$ cat src/rtl/ar_uid_allocator.sv
// UID pool for the AR ordering unit: grants the lowest free UID,
// records the original AXI ID on issue, and releases UIDs on R last.
module ar_uid_allocator #(
  parameter int ID_WIDTH  = 4,
  parameter int UID_WIDTH = 3
) (
  input  logic                   clk,
  input  logic                   rst,
  input  logic                   alloc_req,
  input  logic [ID_WIDTH-1:0]    alloc_in_id,
  input  logic                   alloc_commit,
  output logic                   alloc_gnt,
  output logic [UID_WIDTH-1:0]   alloc_uid,
  input  logic                   free_valid,
  input  logic [UID_WIDTH-1:0]   free_uid,
  input  logic [UID_WIDTH-1:0]   lookup_uid,
  output logic [ID_WIDTH-1:0]    lookup_orig_id,
  output logic [2**UID_WIDTH-1:0] busy_vec,
  output logic [UID_WIDTH:0]     outstanding,
  output logic                   pool_full,
  output logic                   err_free_idle
);

  localparam int NUM_UIDS = 2**UID_WIDTH;

  typedef enum logic {IDLE, GRANT} state_t;

  state_t                state;
  state_t                state_nxt;
  logic [UID_WIDTH-1:0]  uid_q;
  logic [ID_WIDTH-1:0]   id_q;
  logic [ID_WIDTH-1:0]   map_table [NUM_UIDS];
  logic [UID_WIDTH-1:0]  pick_uid;
  logic                  any_free;
  logic                  latch;
  logic                  commit;
  logic                  free_ok;
  logic                  free_bad;
  logic [NUM_UIDS-1:0]   set_mask;
  logic [NUM_UIDS-1:0]   clr_mask;

  // Lowest-index free UID, from the registered bitmap only.
  always_comb begin
    pick_uid = '0;
    any_free = 1'b0;
    for (int i = NUM_UIDS - 1; i >= 0; i--) begin
      if (!busy_vec[i]) begin
        pick_uid = UID_WIDTH'(i);
        any_free = 1'b1;
      end
    end
  end

  assign latch    = (state == IDLE) && alloc_req && any_free;
  assign commit   = (state == GRANT) && alloc_commit;
  assign free_ok  = free_valid && busy_vec[free_uid];
  assign free_bad = free_valid && !busy_vec[free_uid];
  assign set_mask = commit  ? (NUM_UIDS'(1) << uid_q)    : '0;
  assign clr_mask = free_ok ? (NUM_UIDS'(1) << free_uid) : '0;

  always_ff @(posedge clk or negedge rst) begin
    if (!rst) begin
      state <= IDLE;
    end else begin
      state <= state_nxt;
    end
  end

  always_comb begin
    state_nxt = state;
    unique case (state)
      IDLE: begin
        if (latch) state_nxt = GRANT;
      end
      GRANT: begin
        if (alloc_commit || !alloc_req) state_nxt = IDLE;
      end
      default: state_nxt = IDLE;
    endcase
  end

  always_comb begin
    alloc_gnt = (state == GRANT);
    alloc_uid = uid_q;
  end

  always_ff @(posedge clk or negedge rst) begin
    if (!rst) begin
      uid_q         <= '0;
      id_q          <= '0;
      busy_vec      <= '0;
      outstanding   <= '0;
      err_free_idle <= 1'b0;
      for (int i = 0; i < NUM_UIDS; i++) begin
        map_table[i] <= '0;
      end
    end else begin
      if (latch) begin
        uid_q <= pick_uid;
        id_q  <= alloc_in_id;
      end
      if (commit) map_table[uid_q] <= id_q;
      busy_vec <= (busy_vec & ~clr_mask) | set_mask;
      if (commit && !free_ok) begin
        outstanding <= outstanding + (UID_WIDTH+1)'(1);
      end else if (free_ok && !commit) begin
        outstanding <= outstanding - (UID_WIDTH+1)'(1);
      end
      if (free_bad) err_free_idle <= 1'b1;
    end
  end

  assign lookup_orig_id = map_table[lookup_uid];
  assign pool_full      = (outstanding == (UID_WIDTH+1)'(NUM_UIDS));

endmodule

$ cat config.mk
export PLATFORM = asap7
export DESIGN_NAME = ar_uid_allocator
export DESIGN_NICKNAME = d
export VERILOG_FILES = /design/src/rtl/ar_uid_allocator.sv
export SDC_FILE = /design/constraint.sdc
export NUM_CORES = 1
export LEC_CHECK = 0
export BUFFER_PORTS_ARGS = -buffer_cell BUFx4_ASAP7_75t_R
export CORE_UTILIZATION = 59
export CORNER = TC
export DETAILED_ROUTE_END_ITERATION = 10
export GPL_ROUTABILITY_DRIVEN = 0
export PLACE_DENSITY = 0.8
export REMOVE_ABC_BUFFERS = 1
export SYNTH_ARGS = -nofsm -noshare
export SYNTH_HDL_FRONTEND = slang
export SYNTH_SLANG_ARGS = --single-unit
$ cat constraint.sdc
# times in ps, capacitances in fF
create_clock -name clk -period 395 [get_ports clk]
set_clock_uncertainty 10 [all_clocks]
set_input_delay 79 -clock clk [delete_from_list [all_inputs] [get_ports clk]]
set_output_delay 79 -clock clk [all_outputs]
set_load 0.5 [all_outputs]
Word level (Yosys, flattened, before mapping). Cells that the tools add are included.

Register bits: 53. Bits in latches: 0. RAM bits: 0. Memory bits (read-only): 0. Output and inout port bits: 22. Word-level logic and storage cells: 74. Memories: 0.

Add/sub/neg operators: 2. $mul: 0. Divide/modulo/power cells: 0. Order comparisons: 4. Eq/ne operators: 1. Shift operators: 2. Muxes and demuxes: 31. Bitwise logic cells: 6. Reduce and logical (&&, ||, !) cells: 14.

Operators by type and width (count): $bwmux W32 (1); $mux W3 (8); $mux W4 (5); $mux W8 (2); $shl A1 B3 Y8 const A (2); $bmux W4 S3 (1); $demux W4 S3 (1); $mux W1 (11); $and A8 B8 Y8 (1); $ge A4 B4 Y1 const B (2); $logic_and A1 B1 Y1 (8); $not A3 Y4 (2); $not A8 Y8 (1); $or A8 B8 Y8 (1); $add A4 B1 Y4 const B (1); $eq A4 B4 Y1 const B (1); $logic_not A1 Y1 (4); $lt A3 B4 Y1 const B (1); $lt A4 B1 Y1 const B (1); $sub A4 B1 Y4 const B (1); $bmux W1 S3 (1); $pmux W1 S2 (1); $reduce_bool A2 Y1 (1); $logic_or A1 B1 Y1 (1); $not A1 Y1 (1).

Depth between registers and ports, before layout. Gate-level depths: netlist of run 1.

Word-level depth: 11. Depth in mapped cells: 10. Depth with buffers taken out: 9.

Worst setup path after synthesis of run 1. OpenSTA, ideal clock, no wires.

Path type: input to register. From: input port free_uid[0]. To: register outstanding[2]. Library setup time: 8.0 ps. Data arrival time: 313.6 ps. Required time: 377.0 ps. Setup slack: 63.4 ps. Stages on the path: 10. Path through: BUFx6f -> AND2x2 -> AO21x1 -> AO22x2 -> OA31x2 -> FAx1 -> INVx1 -> OR3x1 -> AO21x1 -> AND2x2.

Cells in the longest elaborated chain, start to end: 6.

Ends and longest elaborated chain: start, declared (RTL line 15) `input logic [UID_WIDTH-1:0] free_uid,`; $bmux W1 S3 (*) (RTL line 56) `assign free_ok = free_valid && busy_vec[free_uid];`; $mux W1 (implied by the code) (*) (RTL line 56); $logic_and A1 B1 Y1 (*) (RTL line 56); $logic_not A1 Y1 (RTL line 104) `if (commit && !free_ok) begin`; $logic_and A1 B1 Y1 (RTL line 104); $mux W4 / $reduce_bool A2 Y1 (equally long branches); end signal, assigned (RTL line 105) `outstanding <= outstanding + (UID_WIDTH+1)'(1);`; end signal, assigned (RTL line 107) `outstanding <= outstanding - (UID_WIDTH+1)'(1);`; end, declared (RTL line 19) `output logic [UID_WIDTH:0] outstanding,`.

Every way passes the cells marked *; elsewhere a longest branch is shown, timed or not. The select of a mux whose other input is x is not followed. A chain may end at the register's enable or synchronous reset.

Worst setup path after layout of run 1.
From: input port lookup_uid[0]. To: output port lookup_orig_id[0].

Cells in the longest elaborated chain, start to end: 4.

Ends and longest elaborated chain: start, declared (RTL line 16) `input logic [UID_WIDTH-1:0] lookup_uid,`; $not A3 Y4 (implied by the code) (RTL line 113) `assign lookup_orig_id = map_table[lookup_uid];`; $bmux W4 S3 (RTL line 113); $mux W4 (implied by the code) (2 in a row) (RTL line 113); end, declared (RTL line 17) `output logic [ID_WIDTH-1:0] lookup_orig_id,`.

Every way passes these cells. The select of a mux whose other input is x is not followed.

==> results of run 1 <==
## how the worst min path moves through the flow
stage	start	endpoint	slack, ps	cells after the start
2_1_floorplan	map_table[20]$_DFFE_PN0P_	map_table[20]$_DFFE_PN0P_	45	1
3_3_place_gp	map_table[23]$_DFFE_PN0P_	map_table[23]$_DFFE_PN0P_	49	1
3_5_place_dp	map_table[23]$_DFFE_PN0P_	map_table[23]$_DFFE_PN0P_	49	1
4_1_cts	rst	map_table[31]$_DFFE_PN0P_	23	1
5_1_grt	rst	map_table[31]$_DFFE_PN0P_	20	1
6_report	rst	map_table[31]$_DFFE_PN0P_	18	1
## cell families (layout without fill, tap and decap cells)
family          after synthesis  after routing  share of synthesized area (%)
compound gates               92             92                           22.7
xor+xnor                      3              3                           1.10
fa+ha+maj                     1              1                          0.465
buf+inv                      57             85                           7.08
flops                        53             53                           45.8
other cells                   1             53                         0.0997
simple gates                110            110                           22.8
## report_power, final
group	switching, uW	internal [uW]
sequential	68.9	251
combinational	105	146
clock	55.9	18.2
## layer usage
layer,vias up,global-route usage [%]
M1,1164,-
M2,1605,20.5
M3,177,18.1
M4,33,2.61
M5,0,2.30
M6,0,0
M7,-,0
## per-stage QoR
stage          cell area [um^2]  power (uW)  util (%)
6_report                   51.1         645      71.0
5_1_grt                    51.1         669      71.0
3_5_place_dp               50.4         577      70.1
3_3_place_gp               50.4         574      70.1
4_1_cts                    51.1         646      71.0
2_1_floorplan              44.8         495         -
## flip-flops by register name (all words and copies together), names as in the netlist
| name | count |
|---|---|
| map_table | 32 |
| busy_vec | 8 |
| id_q | 4 |
| outstanding | 4 |
| alloc_uid | 3 |
| alloc_gnt | 1 |
| err_free_idle | 1 |
## cell type report
class / instances / area [um^2] / share of cell area (%)
timing repair buffer: 37 / 3.76 / 7.37
tap: 62 / 1.81 / 3.54
clock inverter: 3 / 0.321 / 0.628
clock buffer: 5 / 0.365 / 0.714
inverter: 40 / 1.76 / 3.46
multi-input combinational: 206 / 20.6 / 40.4
sequential: 53 / 20.1 / 39.3
tie: 53 / 2.32 / 4.54
## Yosys cell counts
master	number	area share (%)
DFFASRHQNx1	53	46
NOR3x1	1	0.37
AO22x2	2	0.66
AND2x2	26	5.2
BUFx6f	1	0.33
OR3x1	14	2.8
NOR2x1	5	1.0
OR4x1	9	2.1
OR3x2	1	0.23
AND4x1	6	1.4
AO32x1	1	0.27
TIEHIx1	1	0.10
FAx1	1	0.47
BUFx3	2	0.40
AO21x2	5	1.2
AOI21x1	21	5.6
INVx2	1	0.13
AO21x1	19	3.8
BUFx2	14	2.3
AND3x1	9	1.8
OR2x2	5	1.0
OA21x2	21	4.9
INVx1	39	3.9
OA211x2	13	3.5
OA31x2	1	0.50
NAND2x1	32	6.4
OAI21x1	9	2.4
XNOR2x2	3	1.1
AND4x2	2	0.53
==> run metrics, run 1 <==
post-route ant nets=0; Initial Utilization=61.0%; Min-Delay Path Class=in2async; DR top layer=M5; CP bufs+invs=3; Root Driver=BUFx2; Remaining Overflow, GRT=0; post-CTS sizing=0; flops & latches, synth=53; Final period util=around nine tenths; CP arrival=about 270 ps; first-pass GRT wire length=about 1300 um; IO Pins=37; setup bufs post-CTS=0; crit start category=input pin; Post-Route WL=779 um; worst-path cell chain=BUFx4, INVx1, OA211x2, OR3x1, OA21x2, BUFx4; cell count after synthesis=317; Fillers=just over 400; port bufs=36; vias per cell=around 6.5; Crit Path Class=in2out; CP endpoint kind=output port; M2 wire length=around 280 um; DP HPWL=605 um; Achievable Freq=2780 MHz; Slew @ Worst Pin=133 ps; flop2flop setup slack=63 ps; Skew-Pair Late Insertion Delay=just over 60 ps; PwrDens=12,600 mW/mm^2; cts-stage hold buffer count=0; GR Util All Layers=8.92%; Reg2Reg Depth=9; vias in the first global route=roughly 2,700; R2R Path End=outstanding[2]$_DFFE_PN0P_; CTS sink cnt=53; CP max-delay cell=OA211x2; Worst IR Drop VDD=roughly 2.6 mV; Nets=412; Critical Path End=lookup_orig_id[0]; initial drt markers=91; DR pass1 iterations=4; die height=approximately 11 um; reg2reg start=busy_vec[3]$_DFF_PN0_; commonest non-fill, non-tap cells in the layout=DFFASRHQNx1, TIEHIx1, INVx1, BUFx4, NAND2x1; CTS tree=done; DRC violations left=0; Slew HR=58.5%; critical path required time=306 ps; final hold vios=0; Most common cell on crit path=BUFx4; Final WS setup=34.9 ps; CP peak stage delay=between 40 and 50 ps; Top delay family on crit path=buffers and inverters; setup slack at placement=~37 ps; M3 WL post-DR=399 um; final setup fails=0; critical path depth=6; Max-Cap Viols=0; post-synthesis sequential area ratio=a little under half; fraction of final layout cells sized beyond drive strength 1=31.5%; # diodes=0; Clock transition at path regs=roughly 52 ps; Finished Layout Cells=459; synth-to-layout area growth=16.4%; CP max FO=17; vias=2,979; clock buffer count from CTS=5; Final Max Slew Viols=0; Core Rows=31; min Tclk post-route=360 ps; H-tree Lvls=2; largest net degree at the start of global routing=54; Setup TNS=0 ps; LEAKAGE=0.0356 uW; outcome=finished clean; Syn. warnings=1; Syn Area/Cell=0.138 um^2; DR WL M4=~74 um; Die Width=10.6 um; Avg WL per Cell=1.70 um; Clock Path Buffers=2; unique cell type count in the Yosys netlist=29; worst hold slack=between 15 and 20 ps; synthesized cell area=43.9 um^2; dpl cells=451; area of the core=about 72 um^2; RSZ-0062 raised after global routing=false; CP startpoint=lookup_uid[0]; Die ar.=113 um^2
Note: power is estimated with default switching activity, not from simulation.
==> inputs of run 2 (changes only) <==
Settings changed: ABC_AREA set to 1, CAP_MARGIN set to 0.
==> run 2 against run 1 <==
Count of clock-buffer cells in the layout increased by 2. Critical endpoint is now lookup_orig_id[2]. Synthesized area down 0.10%. Clock power is 6.1% lower. Die area hardly changed. Core utilization rose by 0.081 points. Critical path type unchanged. Flip-flop and latch count unchanged.
==> run metrics, run 2 <==
outcome=finished clean; PwrDens=13,400 mW/mm^2 (+6.3%); top post-synthesis cells by area=DFFASRHQNx1, AO21x1, NOR2x1, AOI21x1, NAND2x1; CTS sink cnt=53 (unchanged); synthesized cell area=43.8 um^2 (-0.10%); dominant cell type by area after synthesis=DFFASRHQNx1; initial drt markers=34 (-63%); register cell area after layout=20.1 um^2 (unchanged); Yosys top cell area share=45.8% (about the same); max FFs per register=32 (unchanged); Clock Path Buffers=2 (unchanged); M2 wire length=288 um (+2.5%); asr flop ratio synth=100% (unchanged); Nets=424 (+2.9%); post-synthesis sequential area ratio=45.8% (about the same); Initial Utilization=61.0% (-0.061 points); final setup fails=0 (unchanged); Slew @ Worst Pin=129 ps (-3.36 ps); Root Driver=BUFx2; Worst IR Drop VDD=3.43 mV (+33%); GR Util All Layers=8.92% (unchanged); DP HPWL=593 um (-1.9%); switching share of total power=36.5% (+0.91 points); Setup TNS=0 ps (unchanged); cts-stage hold buffer count=0 (unchanged); clock share of power=10.1% (-1.4 points); largest register by flop count=map_table; min Tclk post-route=362 ps (+1.84 ps); most common cell after layout, fill and taps aside=AO21x1; Min-Delay Path Class=in2async; post-CTS sizing=0 (unchanged); Achievable Freq=2760 MHz (-0.51%); Gate power share=42.5% (+3.5 points); Area after DPL=50.5 um^2 (+0.26%); Final period util=91.6% (+0.47 points); final hold vios=0 (unchanged); cell count after synthesis=327 (+3.2%); R2R Path End=outstanding[2]$_DFFE_PN0P_; Multi-input gate area=20.7 um^2 (+0.14%); M3 WL post-DR=382 um (-4.3%); Crit Path Class=in2out; CP max FO=17 (unchanged); Most common cell on crit path=AO21x1; vias per cell=6.54 (+0.81%); DR WL M4=83 um (+12%); Critical Path End=lookup_orig_id[2]; vias in the first global route=2,795 (+1.9%); flop2flop setup slack=64 ps (about the same); H-tree Lvls=2 (unchanged); CP peak stage delay=43 ps (-6 ps); P_sw=251 uW (+9.1%); CP startpoint=lookup_uid[1]; CTS tree=done; commonest non-fill, non-tap cells in the layout=AO21x1, NOR2x1, DFFASRHQNx1, TIEHIx1, INVx1; unique cell type count in the Yosys netlist=23 (-21%); fraction of final layout cells sized beyond drive strength 1=13.2% (-18 points); DR pass1 iterations=3 (-1); IO Pins=37 (unchanged); crit start category=input pin; Power Internal=436 uW (+4.9%); vias=3,075 (+3.2%); reg2reg start=busy_vec[7]$_DFF_PN0_; Post-Route WL=778 um (-0.13%); LEAKAGE=0.0312 uW (-13%); Remaining Overflow, GRT=0 (unchanged); CP max-delay cell=INVx1; CP endpoint kind=output port; Reg2Reg Depth=11 (+2); Clock transition at path regs=44 ps (-8 ps); # diodes=0 (unchanged); Syn. warnings=1 (unchanged); Core Rows=31 (unchanged); power share of the sequential group=47.4% (-2.2 points); clock buffer count from CTS=5 (unchanged); Final Max Slew Viols=0 (unchanged); area of the core=71.9 um^2 (unchanged); CP arrival=273 ps (+2 ps); Max-Cap Viols=0 (unchanged); worst-path cell chain=BUFx4, INVx1, AO21x1, AO21x1, AO21x1, NAND2x1, BUFx4; RSZ-0062 raised after global routing=false; Avg WL per Cell=1.66 um (-2.5%); Top FF cell, synth=DFFASRHQNx1; worst hold slack=22.8 ps (+5.33 ps); synth-to-layout area growth=16.6%; Largest regs=map_table (32), busy_vec (8); critical path required time=306 ps (about the same); Fillers=390 (-4.4%); DR top layer=M5; DRC violations left=0 (unchanged); first-pass GRT wire length=1300 um (+1.2%); port bufs=36 (unchanged); setup bufs post-CTS=0 (unchanged); largest net degree at the start of global routing=54 (unchanged); Slew HR=59.5% (+1.1 points); flops & latches, synth=53 (unchanged); Die ar.=113 um^2 (about the same); most frequent cell after synthesis=AO21x1; Final Cell Area=51.1 um^2 (+0.11%); Skew-Pair Late Insertion Delay=58 ps (-4 ps); top cells by count, synth=AO21x1, NOR2x1, DFFASRHQNx1; post-route ant nets=0 (unchanged); Die Width=10.6 um (about the same); die height=10.6 um (about the same); Syn Area/Cell=0.134 um^2 (-3.2%)
[run 2: stage by stage]
step	power [uW]	setup WS (ps)	util (%)	cells
6_report	687	33.1	71.1	470
5_1_grt	711	25.4	71.1	470
4_1_cts	688	34.2	71.1	470
3_5_place_dp	622	32.0	70.3	463
3_3_place_gp	619	36.8	70.3	463
2_1_floorplan	538	91.2	-	363
[run 2: cell families after synthesis]
kind of cell | share of synthesized area [%]
fa+ha+maj | 0.466
xor+xnor | 0.765
compound gates | 24.9
buf+inv | 6.92
other cells | 0.0998
flops | 45.8
simple gates | 21.0
[run 2: how the worst min path moves through the flow]
stage,end,cells past startpoint
detailed placement,outstanding[3]$_DFFE_PN0P_,2
floorplan,alloc_gnt$_DFF_PN0_,0
CTS,map_table[31]$_DFFE_PN0P_,1
finish,map_table[31]$_DFFE_PN0P_,1
global route,map_table[31]$_DFFE_PN0P_,1
global placement,outstanding[3]$_DFFE_PN0P_,2
[run 2: critical path, delay by kind of cell]
kind	cells	cell delay, ps
buf+inv	3	100
simple gates	1	11
compound gates	3	80
[run 2: final cells by class]
| type | count | area share, % |
|---|---|---|
| inverters | 40 | 3.48 |
| repair buffers | 38 | 7.53 |
| multi-input cells | 217 | 40.4 |
| tie cells | 53 | 4.54 |
| clock buffers | 7 | 1.20 |
| flip-flops and latches | 53 | 39.3 |
| well taps | 62 | 3.54 |
[run 2: power by group through the flow]
stage	clock network [uW]	registers [uW]	logic, uW
2_1_floorplan	0	319	219
3_3_place_gp	0	331	288
3_5_place_dp	0	331	291
4_1_cts	70.1	325	293
5_1_grt	74.7	329	307
6_report	69.6	325	292
[run 2: layer usage]
layer / track usage, % / vias up
M3: 17.6 / 196
M2: 21.3 / 1683
M1: - / 1164
M5: 2.23 / 0
M4: 2.43 / 32
M6: 0 / 0
M7: 0 / -
